**config.mk**
```make
export PLATFORM = ihp-sg13g2
export DESIGN_NAME = rr_arb4
export DESIGN_NICKNAME = d
export VERILOG_FILES = /design/src/rtl/rr_arb4_pkg.sv /design/src/rtl/rr_arb4_enc.sv /design/src/rtl/rr_arb4.sv
export SDC_FILE = /design/constraint.sdc
export NUM_CORES = 1
export LEC_CHECK = 0
export BUFFER_PORTS_ARGS = -buffer_cell sg13g2_buf_2
export CORE_AREA = 20 20 83 86
export CTS_CLUSTER_SIZE = 5
export DETAILED_ROUTE_END_ITERATION = 7
export DIE_AREA = 0 0 103 106
export GPL_TIMING_DRIVEN = 0
export PLACE_DENSITY_LB_ADDON = 0.25
export SLEW_MARGIN = 20
export SYNTH_ARGS = -nofsm -noshare
export SYNTH_HDL_FRONTEND = slang
export SYNTH_SLANG_ARGS = --single-unit
```
**constraint.sdc**
```tcl
create_clock -name clk -period 2.1 [get_ports clk]
set_clock_uncertainty 0.2 [all_clocks]
set_input_delay 0.315 -clock clk [delete_from_list [all_inputs] [get_ports clk]]
set_output_delay 0.315 -clock clk [all_outputs]
set_load 0.01 [all_outputs]
```
**src/rtl/rr_arb4_pkg.sv**
```systemverilog
// rr_arb4_pkg: shared state encodings, sizes and rotation mask helper for rr_arb4
package rr_arb4_pkg;
   localparam int NUM_REQ = 4;
   localparam int IDX_W = 2;
   typedef enum logic {ST_IDLE = 1'b0, ST_BUSY = 1'b1} state_t;
   function automatic logic [NUM_REQ-1:0] below_mask(input logic [IDX_W-1:0] idx);
      return (NUM_REQ'(1) << idx) - NUM_REQ'(1);
   endfunction
endpackage

```
**src/rtl/rr_arb4_enc.sv**
```systemverilog
// rr_arb4_enc: fixed-priority 4-bit encoder, highest set index wins
module rr_arb4_enc
   import rr_arb4_pkg::*;
(
   input  logic [NUM_REQ-1:0] req,
   output logic               valid,
   output logic [IDX_W-1:0]   idx
);
   assign valid = |req;
   assign idx = req[3] ? 2'd3 : req[2] ? 2'd2 : req[1] ? 2'd1 : 2'd0;
endmodule

```
**src/rtl/rr_arb4.sv**
```systemverilog
// rr_arb4: four-requester round-robin arbiter with grant hold, release handshake and hold timeout
module rr_arb4
   import rr_arb4_pkg::*;
#(
   parameter int MAX_HOLD = 16,
   parameter int CNT_W = 5
) (
   input  logic               clk,
   input  logic               rst,
   input  logic [NUM_REQ-1:0] req,
   input  logic               done,
   output logic [NUM_REQ-1:0] gnt,
   output logic               gnt_valid,
   output logic [IDX_W-1:0]   gnt_idx,
   output logic               timeout,
   output logic               busy
);
   state_t state;
   logic [IDX_W-1:0] last;
   logic [CNT_W-1:0] cnt;
   logic [NUM_REQ-1:0] mask;
   logic [NUM_REQ-1:0] enc_in;
   logic enc_valid;
   logic [IDX_W-1:0] enc_idx;
   logic abort;
   logic hit;
   logic rel;
   // requesters below the last winner go first; otherwise fall back to the full vector
   assign mask = req & below_mask(last);
   assign enc_in = |mask ? mask : req;
   rr_arb4_enc u_enc (.req(enc_in), .valid(enc_valid), .idx(enc_idx));
   assign abort = ~req[gnt_idx];
   assign hit = (MAX_HOLD != 0) && (cnt == CNT_W'(MAX_HOLD));
   assign rel = done | abort | hit;
   assign busy = state == ST_BUSY;
   assign gnt_valid = busy;
   // grant FSM: IDLE picks a winner, BUSY holds it until done, abort or hold limit
   always_ff @(posedge clk or posedge rst) begin
      if (rst) begin
         state <= ST_IDLE;
         gnt <= '0;
         gnt_idx <= '0;
         last <= '0;
         cnt <= '0;
         timeout <= 1'b0;
      end else if (state == ST_IDLE) begin
         timeout <= 1'b0;
         if (enc_valid) begin
            state <= ST_BUSY;
            gnt <= NUM_REQ'(1) << enc_idx;
            gnt_idx <= enc_idx;
            last <= enc_idx;
            cnt <= CNT_W'(1);
         end
      end else if (rel) begin
         state <= ST_IDLE;
         gnt <= '0;
         cnt <= '0;
         timeout <= hit & ~done & ~abort;
      end else begin
         cnt <= (cnt != '1) ? cnt + 1'b1 : cnt;
      end
   end
endmodule

```
# ---- After elaboration in Yosys (flattened, before gate mapping)
# Cells that the tools add are included.
dict set report totals {
  register_bits 13
  in_bits 7
  elab_cells 46
}
dict set report classes {
  add_sub_neg 2
  order_cmp 1
  eq_ne 4
  n_shift 2
  mux 18
  bitwise 8
  n_reduce_logical 6
}
# cell count
set ops {}
lappend ops {{$mux 5} 4}
lappend ops {{$mux 4} 4}
lappend ops {{$reduce_or 4->1} 2}
lappend ops {{$shl 1x2->4 const A} 2}
lappend ops {{$mux 1} 7}
lappend ops {{$reduce_and 2->1} 3}
lappend ops {{$add 5x1->5 const B} 1}
lappend ops {{$eq 5x5->1 const B} 1}
lappend ops {{$ne 5x5->1 const B} 1}
lappend ops {{$and 4x4->4} 1}
lappend ops {{$mux 2} 2}
lappend ops {{$sub 4x2->4 const B} 1}
lappend ops {{$lt 2x3->1 const B} 1}
lappend ops {{$ne 3x1->1 const B} 1}
lappend ops {{$not 1->1} 3}
lappend ops {{$and 1x1->1} 2}
lappend ops {{$bmux 1 s2} 1}
lappend ops {{$ne 2x1->1 const B} 1}
lappend ops {{$or 1x1->1} 2}
lappend ops {{$reduce_bool 2->1} 1}

# ---- Longest topological paths before layout
# Gate-level depths: netlist of run 1.
dict set report logic_depth {
  word_depth 11
  ltp_mapped 6
  depth_no_buf 4
}

# ---- Hierarchy
# From an unflattened synthesis of run 1, not the netlist that was laid out.
dict set report hier_totals {
  cells_unflattened 82
  hier_area_um2 1362.6
}
# module instances cells_each area_per_inst_um2
set modules_own_cells {}
lappend modules_own_cells {rr_arb4 1 78 1322.7}
lappend modules_own_cells {rr_arb4_enc 1 4 39.9}

# ---- Worst setup path after synthesis of run 1
# No wires, ideal clock.
dict set report synth_timing {
  kind {input port to flip-flop}
  from {in req[0]}
  to {reg cnt[3]}
  arrival_time_ps 900
  setup_slack_ps 874
  path_stages 6
  path_cell_list {buf_4 mux4_1 and2_1 buf_8 a21oi_2 nor3_2}
}
dict set report synth_between {
  elab_chain_cells 7
  elab_cells_between_ends 14
  classes_between {1 x eq/ne; 5 x mux; 4 x bitwise; 4 x reduce/logical}
}
# element line_no
set synth_lines {}
lappend synth_lines {{start, declared} rr_arb4.sv:10} ;# input logic [NUM_REQ-1:0] req,
lappend synth_lines {{$bmux 1 s2} rr_arb4.sv:32} ;# assign abort = ~req[gnt_idx];
lappend synth_lines {{$mux 1 (implied by the code)} rr_arb4.sv:32}
lappend synth_lines {{$not 1->1} rr_arb4.sv:32}
lappend synth_lines {{$or 1x1->1 (2 in series)} rr_arb4.sv:34} ;# assign rel = done | abort | hit;
lappend synth_lines {{$ne 3x1->1 (no line) or $mux 5 (tied branches)} --}
lappend synth_lines {{$reduce_and 2->1 (no line) or $mux 5 (tied branches)} --}
lappend synth_lines {{end signal, assigned} rr_arb4.sv:61} ;# cnt <= (cnt != '1) ? cnt + 1'b1 : cnt;
lappend synth_lines {{end, declared} rr_arb4.sv:20} ;# logic [CNT_W-1:0] cnt;
# Several ways; a longest one is shown, not always the timed one. The select of a mux whose other input is x is not followed.
# A chain may end at the register's enable or synchronous reset.

# ---- Worst setup path after layout of run 1
dict set report layout_timing {
  from {reg last[1]}
  to {reg gnt[2]}
}
dict set report layout_between {
  elab_chain_cells 11
  elab_cells_between_ends 20
  classes_between {1 x add/sub; 1 x eq/ne; 2 x shift; 8 x mux; 4 x bitwise; 4 x reduce/logical}
}
# element line_no
set layout_lines {}
lappend layout_lines {{start, declared} rr_arb4.sv:19} ;# logic [IDX_W-1:0] last;
lappend layout_lines {{start signal, assigned} rr_arb4.sv:52} ;# last <= enc_idx;
lappend layout_lines {{$shl 1x2->4} rr_arb4_pkg.sv:7} ;# return (NUM_REQ'(1) << idx) - NUM_REQ'(1);
lappend layout_lines {{$sub 4x2->4} rr_arb4_pkg.sv:7}
lappend layout_lines {{$and 4x4->4} rr_arb4.sv:29} ;# assign mask = req & below_mask(last);
lappend layout_lines {{$reduce_or 4->1} rr_arb4.sv:30} ;# assign enc_in = |mask ? mask : req;
lappend layout_lines {{$mux 4} rr_arb4.sv:30}
lappend layout_lines {{$mux 1} rr_arb4_enc.sv:10} ;# assign idx = req[3] ? 2'd3 : req[2] ? 2'd2 : req[1] ? 2'd1 : 2'd0;
lappend layout_lines {{$mux 2 (2 in series)} rr_arb4_enc.sv:10}
lappend layout_lines {{$shl 1x2->4} rr_arb4.sv:50} ;# gnt <= NUM_REQ'(1) << enc_idx;
lappend layout_lines {{$mux 4} rr_arb4.sv:48} ;# if (enc_valid) begin
lappend layout_lines {{$mux 4} rr_arb4.sv:46} ;# end else if (state == ST_IDLE) begin
lappend layout_lines {{end signal, assigned} rr_arb4.sv:50}
lappend layout_lines {{end, declared} rr_arb4.sv:12} ;# output logic [NUM_REQ-1:0] gnt,
# Several ways; a longest one is shown, not always the timed one. The select of a mux whose other input is x is not followed.

==> flow_metrics.tcl, run 1 <==
set metrics [dict create \
    ys_seq_area_frac 0.417 \
    max_freq_mhz 672 \
    crit_start "last[1]" \
    synth-seq-cells 13 \
    die-area_um2 10900 \
    die_w_um 103 \
    postCtsHoldBufs 0 \
    drv_cap 0 \
    ff2ff_path_depth 8 \
    critPathLaunchType "register" \
    numCtsBuffers 3 \
    place_worst_setup_slack_ps 435 \
    dp.cells 121 \
    cts_tree "done" \
    dp_hpwl_um 2220 \
    fin_cells 125 \
    critical_path_required_ps 1950 \
    fp-row-count 16 \
    root_buffer "buf_2" \
    overflow 0 \
    grt.total_usage 0.0380 \
    finalMaxSlewViolations 0 \
    worstHoldStart "req[0]" \
    core_um2 3770 \
    diodes 0 \
    vias_per_cell 6.30 \
    min_period_ps 1490 \
    grt_pass1_vias 743 \
    end_kind "register" \
    clkTransAtPathRegs_ps 70 \
    fp.dieH_um 106 \
    drcViolationCount 0 \
    path_max_fanout 8 \
    cts_max_path_buffers 2 \
    start_util 0.404 \
    drv_fanout 0 \
    syn_to_final_growth_pct 13.3 \
    slew_headroom 0.904 \
    gp_congestion 0.488 \
    htree_levels 1 \
    avgSynthCellArea_um2 15.1 \
    worst_pin_slew_ps 241 \
    syn_area_um2 1530 \
    io-pin-count 16 \
    antenna_left 0 \
    whs_path_depth 2 \
    rr_startpoint "last[1]" \
    fillers 243 \
    crit_chain "buf_2 -> buf_1 -> mux4_1 -> and2_1 -> buf_8 -> buf_1 -> a21oi_2 -> o21ai_1" \
    finalHoldViolCount 0 \
    synth_cells 101 \
    worst_hold_path_type "input port to register" \
    tns_ps 0 \
    setup_ws_ps 612 \
    ir_worst_vdd_uv 4540 \
    setup_viol 0 \
    taps 0 \
    hold_slack_ps 101 \
    crit_top_cell "buf_1" \
    fin_crit_sh 0.708 \
    routedWlPerCell_um 22.8 \
    drt_iter0_markers 75 \
    path_class "register to register" \
    antenna_found_initial 0 \
    clock_sinks 13 \
    grt_start_max_net_pins 9 \
    cpPeakStageDelay_ps 210 \
    vias 788 \
    status "finished, final reports clean" \
    rsz0062_at_grt "no" \
    crit_slowest_cell "dfrbpq_1" \
    power.density_nw_per_um2 517 \
    clock_latency_ps 170 \
    port_buffers 14 \
    fin_nets 133 \
    syn_nets 108 \
    drtPass1Iterations 4 \
    cts_setup_buffers 0 \
    yosys.cell_types.count 28 \
    leakagePower_nw 133 \
    grt_pass1_wl_um 4570 \
    wl_um 2850 \
    cp.arrival_ps 1330 \
    drive_above_1_share 0.216 \
    final_util 0.458 \
    ctsResizeCount 0 \
    yosys_warnings 1 \
]
-- critical path: cells and delay by family (launching register included) --
kind                   cells  cell delay, ps
AO/OA/AOI/OAI              2             250
buffers and inverters      4             470
flip-flops                 1             210
multiplexers               1             130
AND/OR/NAND/NOR            1             100
-- cell type report --
class / instances / area (um2) / area share
flip-flops and latches: 13 / 637 / 0.368
clock buffers: 3 / 27.2 / 0.0157
inverters: 12 / 65.3 / 0.0378
clock inverters: 1 / 5.44 / 0.00315
repair buffers: 20 / 171 / 0.0986
multi-input cells: 69 / 717 / 0.414
plain buffers: 7 / 107 / 0.0619
-- metrics by stage --
step	total power, mW	area [um2]
after floorplan	0.706	1530
after global placement	0.804	1650
after detailed placement	0.821	1700
after CTS	0.901	1730
after global routing	0.949	1730
final	0.894	1730
-- cell families (layout without fill, tap and decap cells) --
family | after synthesis | in the layout | synth area share
muxes | 1 | 1 | 0.0250
AOI/OAI and AO/OA | 24 | 24 | 0.169
buffers and inverters | 19 | 43 | 0.113
DFF | 13 | 13 | 0.417
and+or+nand+nor | 44 | 44 | 0.276
-- state kept, by name, indices dropped and copies added, names as in the netlist --
| signal | count |
|---|---|
| timeout | 1 |
| gnt | 4 |
| busy | 1 |
| cnt | 5 |
| last | 2 |
-- layer usage --
| layer | GRT usage | up-vias | routed length [um] |
|---|---|---|---|
| Metal5 | 0 | - | 0 |
| Metal4 | 0 | 0 | 64 |
| Metal3 | 0.0543 | 16 | 1210 |
| Metal2 | 0.105 | 359 | 1580 |
| Metal1 | - | 413 | - |
-- report_power, final --
part	internal (mW)	switching (mW)
sequential	0.425	0.0342
combinational	0.176	0.178
clock	0.0302	0.0518
-- final timing paths --
kind                            slack, ps      end
worst max register to register        610   gnt[2]
max in group asynchronous            1260   cnt[2]
worst max-delay path                  610   gnt[2]
worst min-delay path                  100  last[1]
worst min register to register        120   gnt[3]
min in group asynchronous             310   cnt[4]
-- synthesized netlist by cell type, drive strengths merged --
| library cell | instances | area share |
|---|---|---|
| a21o | 1 | 0.0083 |
| a21oi | 4 | 0.027 |
| a221oi | 4 | 0.038 |
| a22oi | 5 | 0.036 |
| and2 | 3 | 0.018 |
| and3 | 2 | 0.017 |
| and4 | 1 | 0.0095 |
| buf | 7 | 0.070 |
| dfrbpq | 13 | 0.42 |
| inv | 12 | 0.043 |
| mux4 | 1 | 0.025 |
| nand2 | 8 | 0.040 |
| nand2b | 5 | 0.030 |
| nand3 | 8 | 0.048 |
| nand3b | 1 | 0.0083 |
| nand4 | 3 | 0.021 |
| nor2 | 5 | 0.024 |
| nor2b | 4 | 0.024 |
| nor3 | 2 | 0.017 |
| nor4 | 1 | 0.014 |
| o21ai | 10 | 0.059 |
| or2 | 1 | 0.0059 |
-- cells in the final DEF, fill, tap and decap left out, drive strengths merged --
cell    instances
dfrbpq         13
buf            30
a221oi          4
nor3            2
nand2           8
nor4            1
and3            2
and4            1
nor2b           4
or2             1
mux4            1
nand4           3
inv            13
nand3b          1
a21o            1
a22oi           5
nor2            5
and2            3
nand2b          5
a21oi           4
o21ai          10
nand3           8
Note: power is estimated with default switching activity, not from simulation.
==> run 2: changes to the inputs <==
==> constraint.sdc (replaced) <==
create_clock -name clk -period 1.3 [get_ports clk]
set_clock_uncertainty 0.2 [all_clocks]
set_input_delay 0.195 -clock clk [delete_from_list [all_inputs] [get_ports clk]]
set_output_delay 0.195 -clock clk [all_outputs]
set_load 0.01 [all_outputs]
==> flow_metrics.tcl, run 2 (synthesis gave the netlist of run 1 again) <==
set metrics [dict create \
    status "finished, final reports clean" \
    port_buffers 14 \
    grt.total_usage 0.0388 \
    comb_power_share 0.420 \
    fin_nets 136 \
    drive_above_1_share 0.266 \
    final_cell_mix "buf_2 (19), inv_1 (12), dfrbpq_1 (11)" \
    dpl_cell_area_um2 1700 \
    critPathLaunchType "register" \
    pwr-share-clk 0.088 \
    fp.dieH_um 106 \
    switching_share 0.293 \
    path_class "register to register" \
    routedWlPerCell_um 22.9 \
    fin_cells 128 \
    finalHoldViolCount 0 \
    diodes 0 \
    layout_commonest_cell "buf_2" \
    start_util 0.404 \
    crit_slowest_cell "dfrbpq_2" \
    dp_hpwl_um 2220 \
    setup_viol 0 \
    crit_top_cell "buf_8" \
    path_max_fanout 8 \
    grt_pass1_vias 748 \
    intPower_mw 1.07 \
    largest_reg_flops 5 \
    numCtsBuffers 3 \
    core_um2 3770 \
    path_buf_inv 2 \
    final_util 0.474 \
    finalPower_mw 1.51 \
    dp.cells 121 \
    drcViolationCount 0 \
    htree_levels 1 \
    fp-row-count 16 \
    setup_ws_ps 75.9 \
    fin_crit_sh 0.942 \
    leakagePower_nw 130 \
    max_freq_mhz 817 \
    antenna_found_initial 0 \
    grt_start_max_net_pins 9 \
    design_area_um2 1790 \
    syn_to_final_growth_pct 17.2 \
    vias_per_cell 6.23 \
    clkTransAtPathRegs_ps 70 \
    min_period_ps 1220 \
    finalMaxSlewViolations 0 \
    drt_iter0_markers 61 \
    seqPwrFrac 0.492 \
    crit_family "flip-flops" \
    p_sw_mw 0.443 \
    power.density_nw_per_um2 846 \
    slew_headroom 0.904 \
    regMostFlops "cnt" \
    place_worst_setup_slack_ps -245 \
    die-area_um2 10900 \
    drv_cap 0 \
    end_kind "register" \
    grt_pass1_wl_um 4650 \
    root_buffer "buf_2" \
    critical_path_required_ps 1150 \
    cts_max_path_buffers 2 \
    worst_pin_slew_ps 242 \
    crit_chain "buf_8 -> mux4_1 -> and2_2 -> buf_8 -> a21oi_2 -> o21ai_1" \
    ir_worst_vdd_uv 8770 \
    clock_latency_ps 180 \
    overflow 0 \
    antenna_left 0 \
    drv_fanout 0 \
    tns_ps 0 \
    cpPeakStageDelay_ps 210 \
    gp_congestion 0.488 \
    cp.arrival_ps 1070 \
    cts_tree "done" \
    die_w_um 103 \
    worst_hold_path_type "input port to register" \
    vias 798 \
    hold_slack_ps 14.6 \
    wl_um 2930 \
    clock_sinks 13 \
    io-pin-count 16 \
    taps 0 \
    largest_registers "cnt (5), gnt (4), last (2)" \
    drtPass1Iterations 4 \
]
==> run 2: cell count changes in the layout (fill, tap and decap cells not counted), sizes merged <==
cell,delta
buf,+2
dlygate4sd3,+1
==> run 2: timing repair <==
item / 4_1_cts / 5_1_grt
hold buffers: 1 / 0
setup endpoints to repair: 10 / 6
endpoints found under the hold margin: 1 / 0
pin swaps: 3 / 5
setup buffers: 2 / 1
resized for setup: 7 / 5
==> run 2: area by class of cell <==
| class | instances | area, um2 |
|---|---|---|
| fillers | 242 | 1980 |
| multi-input cells | 69 | 722 |
| flip-flops and latches | 13 | 640 |
| repair buffers | 24 | 243 |
| plain buffers | 6 | 83.5 |
| inverters | 12 | 67.1 |
| clock buffers | 3 | 27.2 |
| clock inverters | 1 | 5.44 |
==> run 2: power by group through the flow <==
stage / clock (mW) / combinational (mW) / sequential [mW]
detailed placement: 0 / 0.572 / 0.754
global route: 0.147 / 0.695 / 0.756
floorplan: 0 / 0.380 / 0.761
global placement: 0 / 0.548 / 0.750
CTS: 0.139 / 0.619 / 0.742
finish: 0.133 / 0.635 / 0.745
==> run 2: path summary, 6_finish.rpt <==
check | start | slack, ps | cells after the start | end
hold / removal | req[1] | 10 | 2 | last[1]
hold reg to reg | gnt[3] | 110 | 2 | gnt[3]
setup reg to reg | last[0] | 80 | 6 | gnt[2]
min in group asynchronous | rst | 190 | 3 | cnt[4]
max in group asynchronous | rst | 590 | 3 | cnt[2]
setup / recovery | last[0] | 80 | 6 | gnt[2]
==> run 2: worst reg2reg max path, stage by stage (launching register included) <==
cell	delay, ps
dfrbpq_2	210
buf_8	80
mux4_1	200
and2_2	120
buf_8	90
a21oi_2	90
o21ai_1	100
==> run 2: per-layer routing <==
layer	global-route usage	vias up	routed length, um
Metal5	0	-	0
Metal1	-	418	-
Metal4	0	0	95
Metal2	0.110	356	1650
Metal3	0.0540	24	1190
==> run 3: changes to the inputs <==
--- a/config.mk
+++ b/config.mk
@@ -6,10 +6,12 @@
 export NUM_CORES = 1
 export LEC_CHECK = 0
 export BUFFER_PORTS_ARGS = -buffer_cell sg13g2_buf_2
-export CORE_AREA = 20 20 83 86
+export CELL_PAD_IN_SITES_DETAIL_PLACEMENT = 0
+export CELL_PAD_IN_SITES_GLOBAL_PLACEMENT = 2
+export CORE_MARGIN = 20
+export CORE_UTILIZATION = 32
 export CTS_CLUSTER_SIZE = 5
 export DETAILED_ROUTE_END_ITERATION = 7
-export DIE_AREA = 0 0 103 106
 export GPL_TIMING_DRIVEN = 0
 export PLACE_DENSITY_LB_ADDON = 0.25
 export SLEW_MARGIN = 20
==> flow_metrics.tcl, run 3 (synthesis gave the netlist of run 1 again) <==
set metrics [dict create \
    wl_metal4_um 24 \
    fillers 290 \
    crit_family "flip-flops" \
    antenna_found_initial 0 \
    seqPwrFrac 0.502 \
    status "finished, final reports clean" \
    grt_pass1_vias 806 \
    clkTransAtPathRegs_ps 80 \
    pwr-share-clk 0.089 \
    port_buffers 14 \
    finalPower_mw 1.49 \
    cts_max_path_buffers 2 \
    clock_latency_ps 180 \
    critical_path_required_ps 1150 \
    setup_ws_ps 79.5 \
    drtPass1Iterations 4 \
    r2r_end "gnt[3]" \
    crit_slowest_cell "dfrbpq_2" \
    drcViolationCount 0 \
    worst_pin_slew_ps 230 \
    power.density_nw_per_um2 842 \
    end_kind "register" \
    drt_iter0_markers 20 \
    finalHoldViolCount 0 \
    die-area_um2 11900 \
    max_freq_mhz 819 \
    place_worst_setup_slack_ps -257 \
    drv_cap 0 \
    cts_tree "done" \
    hold_slack_ps 21.8 \
    regMostFlops "cnt" \
    core_um2 4410 \
    vias 758 \
    gp_congestion 0.522 \
    grt.total_usage 0.0352 \
    cp.arrival_ps 1070 \
    intPower_mw 1.06 \
    crit_top_cell "buf_8" \
    comb_power_share 0.409 \
    root_buffer "buf_2" \
    dp_hpwl_um 2190 \
    ff2ff_path_depth 6 \
    numCtsBuffers 3 \
    endpoint "gnt[3]" \
    io-pin-count 16 \
    critPathLaunchType "register" \
    metal2_length_um 1440 \
    rsz0062_at_grt "no" \
    dp.cells 121 \
    wl_metal3_um 1370 \
    wl_um 2830 \
    htree_levels 1 \
    die_w_um 109 \
    path_buf_inv 2 \
    clock_sinks 13 \
    fin_cells 125 \
    worst_hold_path_type "input port to register" \
    path_class "register to register" \
    largest_registers "cnt (5), gnt (4), last (2)" \
    vias_per_cell 6.06 \
    r2r_slack_ps 80 \
    finalMaxSlewViolations 0 \
    largest_reg_flops 5 \
    diodes 0 \
    cpPeakStageDelay_ps 210 \
    drv_fanout 0 \
    slew_headroom 0.908 \
    path_max_fanout 8 \
    cp.depth 6 \
    leakagePower_nw 172 \
    fin_nets 133 \
    tns_ps 0 \
    p_sw_mw 0.430 \
    overflow 0 \
    taps 0 \
    grt_pass1_wl_um 4670 \
    layout_commonest_cell "buf_2" \
    fp.dieH_um 109 \
    drive_above_1_share 0.256 \
    start_util 0.346 \
    fp-row-count 17 \
    syn_to_final_growth_pct 16.2 \
    switching_share 0.288 \
    grt_start_max_net_pins 9 \
    rr_startpoint "last[0]" \
    final_cell_mix "buf_2 (17), inv_1 (12), dfrbpq_1 (11)" \
    fin_crit_sh 0.939 \
    antenna_left 0 \
    min_period_ps 1220 \
    design_area_um2 1770 \
    setup_viol 0 \
    crit_start "last[0]" \
    final_util 0.402 \
    routedWlPerCell_um 22.7 \
    ir_worst_vdd_uv 4240 \
    crit_chain "buf_8 -> mux4_1 -> and2_1 -> buf_8 -> a21oi_2 -> o21ai_1" \
    dpl_cell_area_um2 1700 \
]
## run 3: cell count changes in the layout (fill, tap and decap cells not counted), sizes merged
cell / before / now
buf: 32 / 29
## run 3: per-layer routing
layer   global-route usage  vias up  share of wire
Metal1                   -      412              -
Metal5                   0        -              0
Metal3              0.0622       10           0.48
Metal4                   0        0         0.0085
Metal2              0.0805      336           0.51
## run 3: area by class of cell
| cell class | count | area (um2) | area share |
|---|---|---|---|
| multi-input cells | 69 | 720 | 0.406 |
| flip-flops and latches | 13 | 640 | 0.361 |
| repair buffers | 22 | 234 | 0.132 |
| plain buffers | 5 | 74.4 | 0.0420 |
| inverters | 12 | 70.8 | 0.0399 |
| clock buffers | 3 | 27.2 | 0.0154 |
| clock inverters | 1 | 5.44 | 0.00307 |
## run 3: power by group through the flow
stage / clock network [mW] / logic (mW) / registers, mW
floorplan: 0 / 0.380 / 0.761
global placement: 0 / 0.554 / 0.748
detailed placement: 0 / 0.573 / 0.753
CTS: 0.141 / 0.612 / 0.741
global route: 0.157 / 0.677 / 0.760
finish: 0.133 / 0.611 / 0.749
## run 3: worst min path at each step
stage,start,endpoint,slack [ps],cells after the start
4_1_cts,req[1],last[1],8,2
3_3_place_gp,gnt[2],gnt[2],90,2
5_1_grt,req[1],last[1],20,2
2_1_floorplan,req[1],last[1],80,1
6_report,req[1],last[1],20,2
3_5_place_dp,gnt[3],gnt[3],90,2
## run 3: what timing repair did
item / 4_1_cts / 5_1_grt
endpoints found under the hold margin: 1 / 0
setup endpoints to repair: 11 / 8
pin swaps: 2 / 4
cloned: 0 / 0
gates resized for setup: 7 / 6
hold buffers: 1 / 0
setup buffers: 1 / 0
